File: src/rtl/counter_pkg.sv
// Shared FSM state encoding and mode constants for prog_counter.
package counter_pkg;

    typedef enum logic [1:0] {
        StIdle = 2'b00,
        StRun  = 2'b01,
        StDone = 2'b10
    } state_e;

    localparam logic [1:0] ModeFree    = 2'b00;
    localparam logic [1:0] ModeOneshot = 2'b01;
    localparam logic [1:0] ModeBounce  = 2'b10;

    // Mode 2'b11 is reserved and behaves as free-run.
    function automatic logic [1:0] eff_mode(logic [1:0] m);
        return (m == 2'b11) ? ModeFree : m;
    endfunction

endpackage

File: src/rtl/counter_prescaler.sv
// Prescaler: emits a one-cycle tick every prescale+1 enabled cycles.
module counter_prescaler #(
    parameter int unsigned PRESCALE_W = 4
) (
    input  logic                  clock,
    input  logic                  reset,
    input  logic                  clear,
    input  logic                  enable,
    input  logic [PRESCALE_W-1:0] prescale,
    output logic                  tick
);

    logic [PRESCALE_W-1:0] cnt_q, cnt_d;

    // Tick and next prescaler value; clear wins over counting.
    always_comb begin
        tick  = enable && (cnt_q == prescale);
        cnt_d = cnt_q;
        if (clear) begin
            cnt_d = '0;
        end else if (tick) begin
            cnt_d = '0;
        end else if (enable) begin
            cnt_d = cnt_q + 1'b1;
        end
    end

    // Prescaler register with synchronous active-low reset.
    always_ff @(posedge clock) begin
        if (!reset) begin
            cnt_q <= '0;
        end else begin
            cnt_q <= cnt_d;
        end
    end

endmodule

File: src/rtl/prog_counter.sv
// Programmable up/down/bounce counter with prescaler and one-shot mode.
// Optional capture register enabled by defining PROG_COUNTER_CAPTURE_EN.
module prog_counter
    import counter_pkg::*;
#(
    parameter int unsigned WIDTH      = 8,
    parameter int unsigned PRESCALE_W = 4
) (
    input  logic                  clock,
    input  logic                  reset,
    input  logic                  enable,
    input  logic                  start,
    input  logic                  stop,
    input  logic [1:0]            mode,
    input  logic                  up_dn,
    input  logic                  load,
    input  logic [WIDTH-1:0]      load_val,
    input  logic [WIDTH-1:0]      limit,
    input  logic [PRESCALE_W-1:0] prescale,
`ifdef PROG_COUNTER_CAPTURE_EN
    input  logic                  capture,
    output logic [WIDTH-1:0]      cap_val,
`endif
    output logic [WIDTH-1:0]      count,
    output logic                  tc,
    output logic                  busy,
    output logic                  done
);

    state_e           state_q, state_d;
    logic [WIDTH-1:0] count_q, count_d;
    logic             dir_q, dir_d;   // bounce direction, 1 = up
    logic             tc_q, tc_d;
    logic             tick;
    logic             restart;
    logic             oneshot_term;
    logic [1:0]       mode_eff;

    assign mode_eff = eff_mode(mode);
    // DONE->RUN reloads the count and restarts the prescaler phase.
    assign restart  = !load && (state_q == StDone) && !stop && start;

    counter_prescaler #(
        .PRESCALE_W (PRESCALE_W)
    ) u_prescaler (
        .clock    (clock),
        .reset    (reset),
        .clear    (load || restart),
        .enable   (enable && (state_q == StRun) && !stop),
        .prescale (prescale),
        .tick     (tick)
    );

    // State register.
    always_ff @(posedge clock) begin
        if (!reset) begin
            state_q <= StIdle;
        end else begin
            state_q <= state_d;
        end
    end

    // Next-state logic; stop beats start, load freezes the state.
    always_comb begin
        state_d = state_q;
        if (!load) begin
            case (state_q)
                StIdle:  if (!stop && start) state_d = StRun;
                StRun: begin
                    if (stop) begin
                        state_d = StIdle;
                    end else if (oneshot_term) begin
                        state_d = StDone;
                    end
                end
                StDone: begin
                    if (stop) begin
                        state_d = StIdle;
                    end else if (start) begin
                        state_d = StRun;
                    end
                end
                default: state_d = StIdle;
            endcase
        end
    end

    // FSM outputs.
    always_comb begin
        busy = (state_q == StRun);
        done = (state_q == StDone);
    end

    // Count datapath: load > restart > tick; counts above limit clamp to limit.
    always_comb begin
        count_d      = count_q;
        dir_d        = dir_q;
        tc_d         = 1'b0;
        oneshot_term = 1'b0;
        if (load) begin
            count_d = (load_val > limit) ? limit : load_val;
        end else if (restart) begin
            count_d = up_dn ? '0 : limit;
        end else if (tick) begin
            case (mode_eff)
                ModeOneshot: begin
                    if (up_dn) begin
                        count_d      = (count_q >= limit) ? limit : count_q + 1'b1;
                        oneshot_term = (count_d == limit);
                    end else begin
                        count_d      = (count_q > limit)  ? limit :
                                       (count_q == '0)    ? '0    : count_q - 1'b1;
                        oneshot_term = (count_d == '0);
                    end
                    tc_d = oneshot_term;
                end
                ModeBounce: begin
                    if (count_q > limit) begin
                        count_d = limit;
                        dir_d   = 1'b0;
                        tc_d    = dir_q || (limit == '0);
                    end else if (dir_q) begin
                        if (count_q == limit) begin
                            count_d = (limit == '0) ? '0 : count_q - 1'b1;
                            dir_d   = 1'b0;
                            tc_d    = (limit == '0);
                        end else begin
                            count_d = count_q + 1'b1;
                            if (count_d == limit) begin
                                dir_d = 1'b0;
                                tc_d  = 1'b1;
                            end
                        end
                    end else begin
                        if (count_q == '0) begin
                            count_d = (limit == '0) ? '0 : count_q + 1'b1;
                            dir_d   = 1'b1;
                            tc_d    = (limit == '0);
                        end else begin
                            count_d = count_q - 1'b1;
                            if (count_d == '0) begin
                                dir_d = 1'b1;
                                tc_d  = 1'b1;
                            end
                        end
                    end
                end
                default: begin
                    if (count_q > limit) begin
                        count_d = limit;
                    end else if (up_dn) begin
                        if (count_q == limit) begin
                            count_d = '0;
                            tc_d    = 1'b1;
                        end else begin
                            count_d = count_q + 1'b1;
                        end
                    end else begin
                        if (count_q == '0) begin
                            count_d = limit;
                            tc_d    = 1'b1;
                        end else begin
                            count_d = count_q - 1'b1;
                        end
                    end
                end
            endcase
        end
    end

    // Datapath registers.
    always_ff @(posedge clock) begin
        if (!reset) begin
            count_q <= '0;
            dir_q   <= 1'b1;
            tc_q    <= 1'b0;
        end else begin
            count_q <= count_d;
            dir_q   <= dir_d;
            tc_q    <= tc_d;
        end
    end

    assign count = count_q;
    assign tc    = tc_q;

`ifdef PROG_COUNTER_CAPTURE_EN
    logic [WIDTH-1:0] cap_q;

    // Snapshot of count taken when capture is high.
    always_ff @(posedge clock) begin
        if (!reset) begin
            cap_q <= '0;
        end else if (capture) begin
            cap_q <= count_q;
        end
    end

    assign cap_val = cap_q;
`endif

endmodule

File: config.mk
export PLATFORM = ihp-sg13g2
export DESIGN_NAME = prog_counter
export DESIGN_NICKNAME = d
export VERILOG_FILES = /design/src/rtl/counter_pkg.sv /design/src/rtl/counter_prescaler.sv /design/src/rtl/prog_counter.sv
export SDC_FILE = /design/constraint.sdc
export NUM_CORES = 1
export LEC_CHECK = 0
export BUFFER_PORTS_ARGS = -buffer_cell sg13g2_buf_4
export CAP_MARGIN = 20
export CORE_UTILIZATION = 56
export CTS_BUF_LIST = sg13g2_buf_4
export DETAILED_ROUTE_END_ITERATION = 10
export PLACE_DENSITY_LB_ADDON = 0.12
export SETUP_SLACK_MARGIN = 0.2
export SLEW_MARGIN = 20
export SYNTH_ARGS = -nofsm -noshare
export SYNTH_HDL_FRONTEND = slang
export SYNTH_SLANG_ARGS = --single-unit
File: constraint.sdc
create_clock -name clock -period 1.9 [get_ports clock]
set_input_delay 0.475 -clock clock [delete_from_list [all_inputs] [get_ports clock]]
set_output_delay 0.475 -clock clock [all_outputs]
set_load 0.005 [all_outputs]
---- Word level (Yosys, flattened, before mapping) ----
Index checks and enable logic that the tools add are counted.
word-level totals
  word-level logic and storage cells ...... 96
  bits in registers ....................... 16
  output and inout bits ................... 11
operators by class
  bitwise logic cells ..................... 4
  equal/unequal tests ..................... 12
  magnitude comparators ................... 3
  muxes and demuxes ....................... 48
  reduce and logical (&&, ||, !) cells .... 21
  $add $sub $neg .......................... 3
operator list
  cell                                                   number
  two-way mux 8 bit                                      19
  zero test 8 bit                                        4
  == test 8 bit                                          3
  two-way mux 1 bit                                      20
  > comparator 8 bit                                     2
  one-hot mux 8 bit (2 select lines)                     1
  two-way mux 2 bit                                      6
  adder 8 x 1 -> 8 bit, second input constant            1
  >= comparator 8 bit                                    1
  AND reduction 4 bit                                    2
  subtractor 8 x 1 -> 8 bit, second input constant       1
  logical AND 1 bit                                      7
  == test 2 bit, second input constant                   3
  one-hot mux 2 bit (3 select lines)                     1
  adder 4 x 1 -> 4 bit, second input constant            1
  == test 2 x 1 -> 1 bit, second input constant          2
  == test 4 bit                                          1
  NOT 1 bit                                              4
  OR reduction 4 bit                                     1
  inequality test 3 x 2 -> 1 bit, second input constant  1
  inequality test 3 bit, second input constant           1
  nonzero test 3 bit                                     1
  OR reduction 3 bit                                     1
  zero test 1 bit                                        2
  4 further kinds                                        5

---- Depth between registers and ports, before layout ----
Gate-level depths: netlist of run 1.
  depth in word-level cells ............... 12
  depth in mapped cells ................... 11
  mapped depth without buffers ............ 10

---- Modules after synthesis ----
Synthesis of run 1 repeated with hierarchy kept, for this count alone.
unflattened totals
  cell total of the unflattened synthesis .. 418
  area, all modules ....................... 4969.2 um^2
modules (own cells, without submodules)
  module             instances  area each (um^2)  cells each
  prog_counter       1          4530.1            391
  counter_prescaler  1          439.1             27

---- Least setup slack after synthesis of run 1 ----
Ideal clock, no wire load.
  path kind ............................... in2reg
  from .................................... input limit[3]
  to ...................................... register state_q[1]
  library setup time ...................... 0.119 ns
  arrival ................................. 1.797 ns
  path buffers ............................ 1
  required time ........................... 1.781 ns
  path slack .............................. -0.015 ns
  stages on the path ...................... 10
  path through ............................ buf_4 -> nor2b_1 -> o21ai_1 -> a221oi_1 -> a21o_1 -> mux2_1 -> nor3_1 -> a22oi_1 -> o21ai_1 -> and3_1
on the way
  longest elaborated chain between the ends .. 10
  elaborated cells between the ends (all ways) .. 13
  classes of those cells .................. order compare (2); eq/ne (2); mux (7); reduce/logical (2)
ends and longest elaborated chain
  what                                                       line                                      text
  start: declaration                                         prog_counter.sv:18                        input logic [WIDTH-1:0] limit,
  >= comparator 8 bit or > comparator 8 bit (tied branches)  prog_counter.sv:108, prog_counter.sv:111
  two-way mux 8 bit (on tied branches)                       prog_counter.sv:108, prog_counter.sv:111
  == test 8 bit or zero test 8 bit (tied branches)           prog_counter.sv:109, prog_counter.sv:113
  two-way mux 1 bit (*)                                      prog_counter.sv:107                       if (up_dn) begin
  two-way mux 1 bit (*)                                      prog_counter.sv:105                       case (mode_eff)
  two-way mux 1 bit (*)                                      prog_counter.sv:104                       end else if (tick) begin
  two-way mux 1 bit (*)                                      prog_counter.sv:102                       end else if (restart) begin
  two-way mux 1 bit (*)                                      prog_counter.sv:100                       if (load) begin
  inequality test 3 x 2 -> 1 bit (no line) (*)               n/a
  AND reduction 4 bit (no line) (*)                          n/a
  end signal: assignment                                     prog_counter.sv:57                        state_q <= StIdle;
  end signal: assignment                                     prog_counter.sv:59                        state_q <= state_d;
  end: declaration                                           prog_counter.sv:30                        state_e state_q, state_d;
Every way passes the cells marked *; elsewhere a longest branch is shown, timed or not.
A chain may end at the register's enable or synchronous reset.

---- Worst setup path after layout of run 1 ----
  from .................................... input limit[4]
  to ...................................... register count_q[5], in the netlist count[5]
on the way
  longest elaborated chain between the ends .. 9
  elaborated cells between the ends (all ways) .. 22
  classes of those cells .................. order compare (3); eq/ne (1); mux (17); reduce/logical (1)
ends and longest elaborated chain
  what                                                                        line                 text
  parallel branches: the longest is 8 deep, another holds > comparator 8 bit  n/a
  two-way mux 8 bit (*)                                                       prog_counter.sv:100
  end signal: assignment                                                      prog_counter.sv:178  count_q <= count_d;
  end: declaration                                                            prog_counter.sv:31   logic [WIDTH-1:0] count_q, count_d;
Every way passes the cells marked *. The select of a mux whose other input is x is not followed.

==> results of run 1 <==
report_power, final:
part           internal, mW  total (mW)  switching [mW]
Clock                0.0963       0.176          0.0791
Combinational         0.236       0.503           0.267
Sequential            0.471       0.487          0.0160
critical path: stages:
cell and delay (ns):
buf_16 0.06, xor2_1 0.13, buf_1 0.11, nor4_2 0.19, buf_1 0.12, a21oi_2 0.07, a221oi_1 0.16, o21ai_1 0.08
mux2_1 0.16, nand2b_1 0.09, a221oi_1 0.18, a21oi_1 0.09
cells in the final DEF (no fill, tap or decap), drive strengths merged, types with 10 or more instances in the layout:
cell    count
buf       145
o21ai      45
nor2       35
nand2      34
a21oi      33
nand2b     25
nand3      19
inv        18
a221oi     16
tiehi      16
dfrbpq     16
mux2       15
xor2       14
a22oi      13
nor2b      12
xnor2      12
nor3       10
nor4       10
worst max path at each step:
stage	start	to	slack [ns]	depth (start not counted)
final	limit[4]	count[5]	0.04	12
after global routing	limit[4]	count[5]	-0.04	12
after CTS	limit[5]	state_q[0]	0.13	11
after detailed placement	limit[5]	state_q[1]	-0.13	10
after global placement	limit[5]	state_q[1]	-0.14	10
after floorplan	limit[4]	state_q[1]	0.01	10
what timing repair did:
action,4_1_cts,5_1_grt
hold endpoints to repair,0,0
setup endpoints to repair,12,12
gates resized for setup,21,11
hold buffers,0,0
pin swaps,33,17
setup buffers,15,7
through the flow:
stage                     std cells  setup TNS (ns)  total power, mW  worst slack [ns]  util (%)
after global routing            530          -0.180             1.22           -0.0416      73.6
after global placement          503          -0.607            0.929            -0.138      68.2
after CTS                       523               0             1.14             0.131      71.9
after detailed placement        503          -0.678            0.937            -0.132      68.2
after floorplan                 421               0            0.796           0.00953         -
final                           530               0             1.17            0.0413      73.6
per-layer routing:
metal,vias to the layer above,routed length [um],track usage [%]
Metal5,-,30,0
Metal4,4,1160,0.920
Metal3,214,5470,16.2
Metal2,1634,6510,29.1
Metal1,1681,-,-
registers in the layout (all words and copies together) (netlist names):
signal / cells
tc: 1
count: 8
state_q: 2
u_prescaler.cnt_q: 4
dir_q: 1
final cells by class:
class,instances,area [um^2]
clock buffer,5,72.6
fill,446,2190
inverter,18,98.0
multi-input combinational,335,3580
sequential,16,789
tie,16,116
timing repair buffer,140,1470
logic make-up after synthesis:
logic type                share of synthesized area (%)
AOI/OAI and AO/OA                                  24.6
and+or+nand+nor                                    34.6
muxes                                              5.72
xor gates and xnor gates                           7.93
DFF                                                16.5
buffers and inverters                              10.5
other                                             0.153
==> results.ini, run 1 <==
[outcome]
status=complete, no violations

[synthesis]
syn_inst=406
synthTopCellsByArea=dfrbpq_1 16%, o21ai_1 8.6%, a21oi_1 5.9%
syn_avg_cell_area_um2=11.7
syn_area_um2=4760
synth_area_leader_cell=dfrbpq_1
ys_seq_area_share_pct=16.5
synth_flop_cell=dfrbpq_1
yosys_register_bits=16
ys_top_cells_by_count=45 x o21ai_1, 32 x nand2_1, 31 x a21oi_1, 31 x nor2_1, 25 x nand2b_1
yosysUniqueCellTypes=33
synth_warnings=1
yosysMostFrequentCell=o21ai_1
synth_top_area_share_pct=16.5

[critical_path]
worst_setup_path_end_kind=flop
worst_setup_path_start_kind=primary input
r2r_cells=13
crit_fanout=3
arrival_ns=1.92
r2r_slack_ns=0.14
crit_required_ns=1.96
r2r_end=count[5]
reg2reg_from=count[5]
crit_type=primary input to flop

[timing]
max_clock_freq_ghz=0.538
hold_viol_final=0
whs_ns=0.347
fin_crit_ns=1.86
period_share_pct=97.8
rsz0062_at_grt=true
finClkSkew_ns=0.00243
tightestPinTransition_ns=0.380
slew_violations=0
slew-limit-headroom_pct=84.8
setup_viol=0
drv_fanout=0

[place]
placed_area_um2=5670
gp_congestion=0.498
hpwl_um=10500
io_buffers=39

[route]
drc=0
routed-via-count=3533
drt_iter0_drc=316
via_per_inst=6.67
finalWirelength_um=13200
ant_nets=0
dr.pass1.iters=4
wl_per_cell_um=24.8

[layout]
fin_nets=561
syn_to_final_growth_pct=28.8
design_area_um2=6130
drive_above_1_share_pct=18.3
antenna_cells=0

[clocking]
cts.path.max_buffers=2
path_clk_slew_ns=0.04
cts_tree=done
cts_max_level=2
clk-insertion-delay-late_ns=0.18
cts_buffers=5
root_buffer=buf_4
clock-sinks=16

[power]
p_leak_nw=170
p_per_area_nw_per_um2=190
ir_worst_vdd_mv=4.09

[grt]
grt_max_degree=9
first_global_vias=3238
antenna_found_initial=0
grt_overflow=0
grt_pass1_wl_um=20200
grt_util_all_layers_pct=11.1

[die]
rows=24
start_util_pct=57.2
ios=40
die_w_um=127
die_height_um=127
core_um2=8320
die_area_um2=16200
nWellTaps=0

[job]
maxCapViolCount=0

[hold_path]
hold_class=flop to flop
min_to=u_prescaler.cnt_q[3]
holdPathStages=2
worstHoldStart=u_prescaler.cnt_q[3]

Note: power is estimated with default switching activity, not from simulation.
==> run 2, diff against run 1 <==
--- a/config.mk
+++ b/config.mk
@@ -7,7 +7,9 @@
 export LEC_CHECK = 0
 export BUFFER_PORTS_ARGS = -buffer_cell sg13g2_buf_4
 export CAP_MARGIN = 20
-export CORE_UTILIZATION = 56
+export CELL_PAD_IN_SITES_DETAIL_PLACEMENT = 1
+export CELL_PAD_IN_SITES_GLOBAL_PLACEMENT = 2
+export CORE_UTILIZATION = 33
 export CTS_BUF_LIST = sg13g2_buf_4
 export DETAILED_ROUTE_END_ITERATION = 10
 export PLACE_DENSITY_LB_ADDON = 0.12
==> results.ini, run 2 (same netlist as run 1, synthesis figures left out) <==
[critical_path]
r2r_slack_ns=0.15  ; about the same
crit_required_ns=1.97  ; about the same
crit_type=primary input to flop
arrival_ns=1.90  ; -0.02 ns
crit_fanout=5  ; +2
r2r_cells=11  ; -2
worst_setup_path_start_kind=primary input
r2r_end=count[5]
reg2reg_from=count[0]
worst_setup_path_end_kind=flop

[power]
power.total_mw=1.22  ; +5.1%
p_leak_nw=450  ; +170%
ir_worst_vdd_mv=3.50  ; -14%
p_per_area_nw_per_um2=192  ; +0.66%

[timing]
slew-limit-headroom_pct=85.3  ; +0.42 points
finClkSkew_ns=0.00561  ; +0.00318 ns
slew_violations=0  ; unchanged
period_share_pct=96.3  ; -1.5 points
max_clock_freq_ghz=0.547  ; +1.6%
tightestPinTransition_ns=0.369  ; -0.0106 ns
fin_crit_ns=1.83  ; -0.0290 ns
rsz0062_at_grt=true
drv_fanout=0  ; unchanged
layout_setup_ws_ns=0.0703  ; +0.0290 ns
setup_viol=0  ; unchanged
hold_viol_final=0  ; unchanged

[route]
drc=0  ; unchanged
via_per_inst=6.29  ; -5.6%
drt_iter0_drc=308  ; -2.5%
wl_per_cell_um=30.0  ; +21%
routed-via-count=3510  ; -0.65%
finalWirelength_um=16800  ; +27%
dr.pass1.iters=4  ; unchanged
ant_nets=0  ; unchanged

[grt]
grt_overflow=0  ; unchanged
grt_max_degree=9  ; unchanged
grt_util_all_layers_pct=9.46  ; -1.7 points
top_usage_layer=Metal2
grt_pass1_wl_um=25500  ; +26%
grtUsagemetal3_pct=14.7  ; -1.5 points
metal4_usage_pct=0.533  ; -0.39 points
first_global_vias=3675  ; +13%
use_metal2_pct=23.6  ; -5.5 points
antenna_found_initial=0  ; unchanged

[hold_path]
hold_class=flop to flop
min_to=u_prescaler.cnt_q[3]
worstHoldStart=u_prescaler.cnt_q[3]
holdPathStages=2  ; unchanged

[clocking]
root_buffer=buf_4
cts_buffers=5  ; unchanged
path_clk_slew_ns=0.04  ; about the same
cts_tree=done
clk-insertion-delay-late_ns=0.19  ; about the same
clock-sinks=16  ; unchanged
cts_max_level=2  ; unchanged
cts.path.max_buffers=2  ; unchanged

[layout]
antenna_cells=0  ; unchanged
fin_nets=589  ; +5.0%
largest_register_ff_count=8  ; unchanged
register_area_um2=795  ; +0.69%
drive_above_1_share_pct=19.4  ; +1.1 points
syn_to_final_growth_pct=34.4
final_cell_mix=99 x buf_1, 45 x o21ai_1, 42 x buf_4
layout_commonest_cell=buf_1
multiInputGateArea_um2=3590  ; +0.41%
fillers=1096  ; +150%

[place]
hpwl_um=13600  ; +30%
dp_slack_ns=-0.128  ; +0.00430 ns
io_buffers=39  ; unchanged
gp_congestion=0.487  ; -2.1%

[die]
rows=31  ; +29%
die_w_um=155  ; +22%
core_um2=14000  ; +68%
nWellTaps=0  ; unchanged
start_util_pct=34.0  ; -23 points
die_area_um2=24000  ; +49%
ios=40  ; unchanged
die_height_um=155  ; +22%

[outcome]
status=complete, no violations

[job]
maxCapViolCount=0  ; unchanged

==> run 2: cell count changes in the layout (fill, tap and decap cells not counted), moves of 3 or more <==
cell      previous run  this run
dfrbpq_1            13        10
buf_1               76        99
buf_8                2         7
dfrbpq_2             3         6
==> run 2: worst max path at each step <==
| stage | end | depth (start not counted) | from | slack, ns |
|---|---|---|---|---|
| final | count[5] | 12 | limit[3] | 0.07 |
| after global routing | state_q[0] | 12 | limit[3] | 0.02 |
| after CTS | state_q[1] | 11 | limit[4] | 0.14 |
| after detailed placement | state_q[1] | 11 | limit[3] | -0.13 |
| after global placement | state_q[1] | 11 | limit[2] | -0.10 |
| after floorplan | state_q[1] | 10 | limit[4] | 0.01 |
==> run 2: routing by layer <==
layer	up-vias	wire length, um
Metal3	107	7250
Metal2	1662	8510
Metal4	0	1010
Metal5	-	0
Metal1	1741	-
==> run 2: critical path: stages <==
cell and delay, ns:
buf_8 0.06, xor2_1 0.11, buf_4 0.11, nor4_2 0.18
buf_1 0.12, a21oi_2 0.08, a221oi_1 0.19, o21ai_1 0.08
mux2_1 0.16, nand2b_1 0.10, a221oi_1 0.15, a21oi_1 0.08
==> run 2: final cells by class <==
class | instances | share of cell area, %
clock buffer | 5 | 1.14
inverter | 18 | 1.53
multi-input combinational | 335 | 56.2
sequential | 16 | 12.4
tie | 16 | 1.82
timing repair buffer | 168 | 26.9
==> run 2: per-stage QoR <==
stage                     utilization (%)  instances  hold slack [ns]  TNS [ns]  instance area [um^2]
after floorplan                         -        421            0.319         0                  4920
after detailed placement             41.7        527            0.341    -0.989                  5850
after global routing                 45.7        558            0.361         0                  6390
after global placement               41.7        527            0.332    -0.659                  5850
after CTS                            44.6        547            0.350         0                  6250
final                                45.7        558            0.345         0                  6390
==> run 2: timing repair <==
| action | in CTS | in global routing |
|---|---|---|
| pin swaps | 30 | 29 |
| hold buffers | 0 | 0 |
| gates resized for setup | 30 | 15 |
| endpoints found under the setup margin | 12 | 12 |
| setup buffers | 15 | 11 |
==> run 2: power breakdown <==
group	total, mW	internal, mW	switching [mW]
combinational	0.550	0.256	0.293
clock	0.184	0.0965	0.0874
sequential	0.491	0.473	0.0182
==> run 3, diff against run 2 <==
==> constraint.sdc (replaced) <==
create_clock -name clock -period 1.9 [get_ports clock]
set_input_delay 0.19 -clock clock [delete_from_list [all_inputs] [get_ports clock]]
set_output_delay 0.19 -clock clock [all_outputs]
set_load 0.005 [all_outputs]
==> results.ini, run 3 (same netlist as run 1, synthesis figures left out) <==
[grt]
antenna_found_initial=0  ; unchanged
grt_pass1_wl_um=24000  ; -6.1%
grt_overflow=0  ; unchanged
grt_util_all_layers_pct=8.88  ; -0.58 points
first_global_vias=3416  ; -7.0%
grt_max_degree=9  ; unchanged

[die]
die_height_um=155  ; unchanged
die_w_um=155  ; unchanged
nWellTaps=0  ; unchanged
core_um2=14000  ; unchanged
die_area_um2=24000  ; unchanged
rows=31  ; unchanged
start_util_pct=34.0  ; unchanged
ios=40  ; unchanged

[layout]
fin_util_pct=44.2  ; -1.5 points
syn_to_final_growth_pct=30.0
multiInputGateArea_um2=3610  ; +0.56%
fin_nets=565  ; -4.1%
layout_commonest_cell=buf_1
drive_above_1_share_pct=21.7  ; +2.4 points
register_area_um2=795  ; unchanged
largest_register_ff_count=8  ; unchanged
antenna_cells=0  ; unchanged
fillers=1090  ; -0.55%
final_cell_mix=72 x buf_1, 47 x buf_4, 45 x o21ai_1
design_area_um2=6190  ; -3.3%

[critical_path]
cp_common_cell=buf_2
crit_fanout=6  ; +1
critical_path.top_delay_family=simple AND/OR/NAND/NOR gates
crit_path_max_incr_delay_ns=0.24  ; +0.05 ns
crit_required_ns=1.97  ; about the same
crit_chain=xor2_1 -> buf_2 -> nor2_2 -> nand4_1 -> buf_2 -> buf_2 -> a21oi_2 -> nor2_2 -> mux2_1 -> a22oi_1 -> o21ai_1 -> and3_1
path_buf_inv=3  ; unchanged
arrival_ns=1.86  ; -0.04 ns
crit_type=flop to flop
cp_slowest_cell=dfrbpq_2
worst_setup_path_start_kind=flop
worst_setup_path_end_kind=flop

[power]
p_leak_nw=465  ; +3.3%
internal_power_uw=820  ; -0.69%
comb_power_share_pct=45.1  ; +0.2 points
power_frac_seq_pct=39.5  ; -0.6 points
netSwitchingFraction_pct=33.1  ; +0.53 points
p_per_area_nw_per_um2=198  ; +3.5%
power.total_mw=1.23  ; +0.10%
p_clk_share_pct=15.4  ; +0.4 points
ir_worst_vdd_mv=2.62  ; -25%
netSwitchingPower_uw=406  ; +1.7%

[route]
wl_per_cell_um=30.2  ; +0.63%
ant_nets=0  ; unchanged
via_per_inst=6.53  ; +3.8%
dr.pass1.iters=4  ; unchanged
finalWirelength_um=16100  ; -3.7%
drt_iter0_drc=269  ; -13%
routed-via-count=3486  ; -0.68%
drc=0  ; unchanged

[timing]
finClkSkew_ns=0.0120  ; +0.00635 ns
period_share_pct=94.3  ; -2.0 points
slew-limit-headroom_pct=78.2  ; -7.1 points
layout_setup_ws_ns=0.107  ; +0.0372 ns
fin_crit_ns=1.79  ; -0.0372 ns
hold_viol_final=0  ; unchanged
slew_violations=0  ; unchanged
setup_viol=0  ; unchanged
drv_fanout=0  ; unchanged
fin_setup_tns_ns=0  ; unchanged
rsz0062_at_grt=true
tightestPinTransition_ns=0.547  ; +0.178 ns
max_clock_freq_ghz=0.558  ; +2.1%

[clocking]
cts_max_level=2  ; unchanged
clk-insertion-delay-late_ns=0.19  ; about the same
cts_tree=done
cts.path.max_buffers=2  ; unchanged
clock-sinks=16  ; unchanged
path_clk_slew_ns=0.05  ; about the same
root_buffer=buf_4
cts_buffers=5  ; unchanged
hold_buffers=0  ; unchanged

[place]
io_buffers=39  ; unchanged
dp_slack_ns=-0.0301  ; +0.0977 ns
placed_area_um2=5520  ; -5.6%
gp_congestion=0.507  ; +4.1%
hpwl_um=12800  ; -6.1%

[outcome]
status=complete, no violations

[hold_path]
hold_class=primary input to flop

[job]
maxCapViolCount=0  ; unchanged

==> run 3: cell types whose count changed in the layout (fill, tap and decap cells not counted), sizes merged <==
| cell | previous run | this run |
|---|---|---|
| buf | 173 | 149 |
==> run 3: cell type report <==
cell class / instances / area share [%]
clock buffer: 5 / 1.17
inverter: 18 / 1.58
multi-input combinational: 335 / 58.4
sequential: 16 / 12.8
tie: 16 / 1.88
timing repair buffer: 144 / 24.1
==> run 3: repair_timing <==
item                                    4_1_cts  5_1_grt
endpoints found under the hold margin         0        0
gates cloned                                  0        0
gates resized for setup                      30       35
endpoints found under the setup margin       12       12
setup buffers                                21       19
pin swaps                                    22       49
==> run 3: path summary, 6_finish.rpt <==
path | start | end | slack, ns | depth (start not counted)
setup / recovery | count[3] | state_q[1] | 0.11 | 12
hold / removal | reset | state_q[1] | 0.17 | 2
setup reg to reg | count[3] | state_q[1] | 0.11 | 12
hold reg to reg | u_prescaler.cnt_q[2] | u_prescaler.cnt_q[2] | 0.36 | 2
==> run 3: power groups by stage <==
stage / sequential (mW) / clock, mW / combinational, mW
global placement: 0.487 / 0 / 0.462
detailed placement: 0.487 / 0 / 0.464
CTS: 0.484 / 0.196 / 0.500
global route: 0.485 / 0.212 / 0.600
finish: 0.485 / 0.189 / 0.553
floorplan: 0.480 / 0 / 0.309
==> run 3: per-stage QoR <==
step           instances  hold WS [ns]
2_1_floorplan        421         0.319
3_3_place_gp         489         0.344
3_5_place_dp         489         0.350
4_1_cts              515         0.157
5_1_grt              534         0.155
6_report             534         0.169
==> run 3: per-layer routing <==
metal	wire (um)	share of wire [%]	vias up	track usage, %
Metal1	-	-	1691	-
Metal2	8290	51	1658	22.7
Metal3	7010	43	137	13.8
Metal4	841	5.2	0	0
Metal5	0	0	-	0
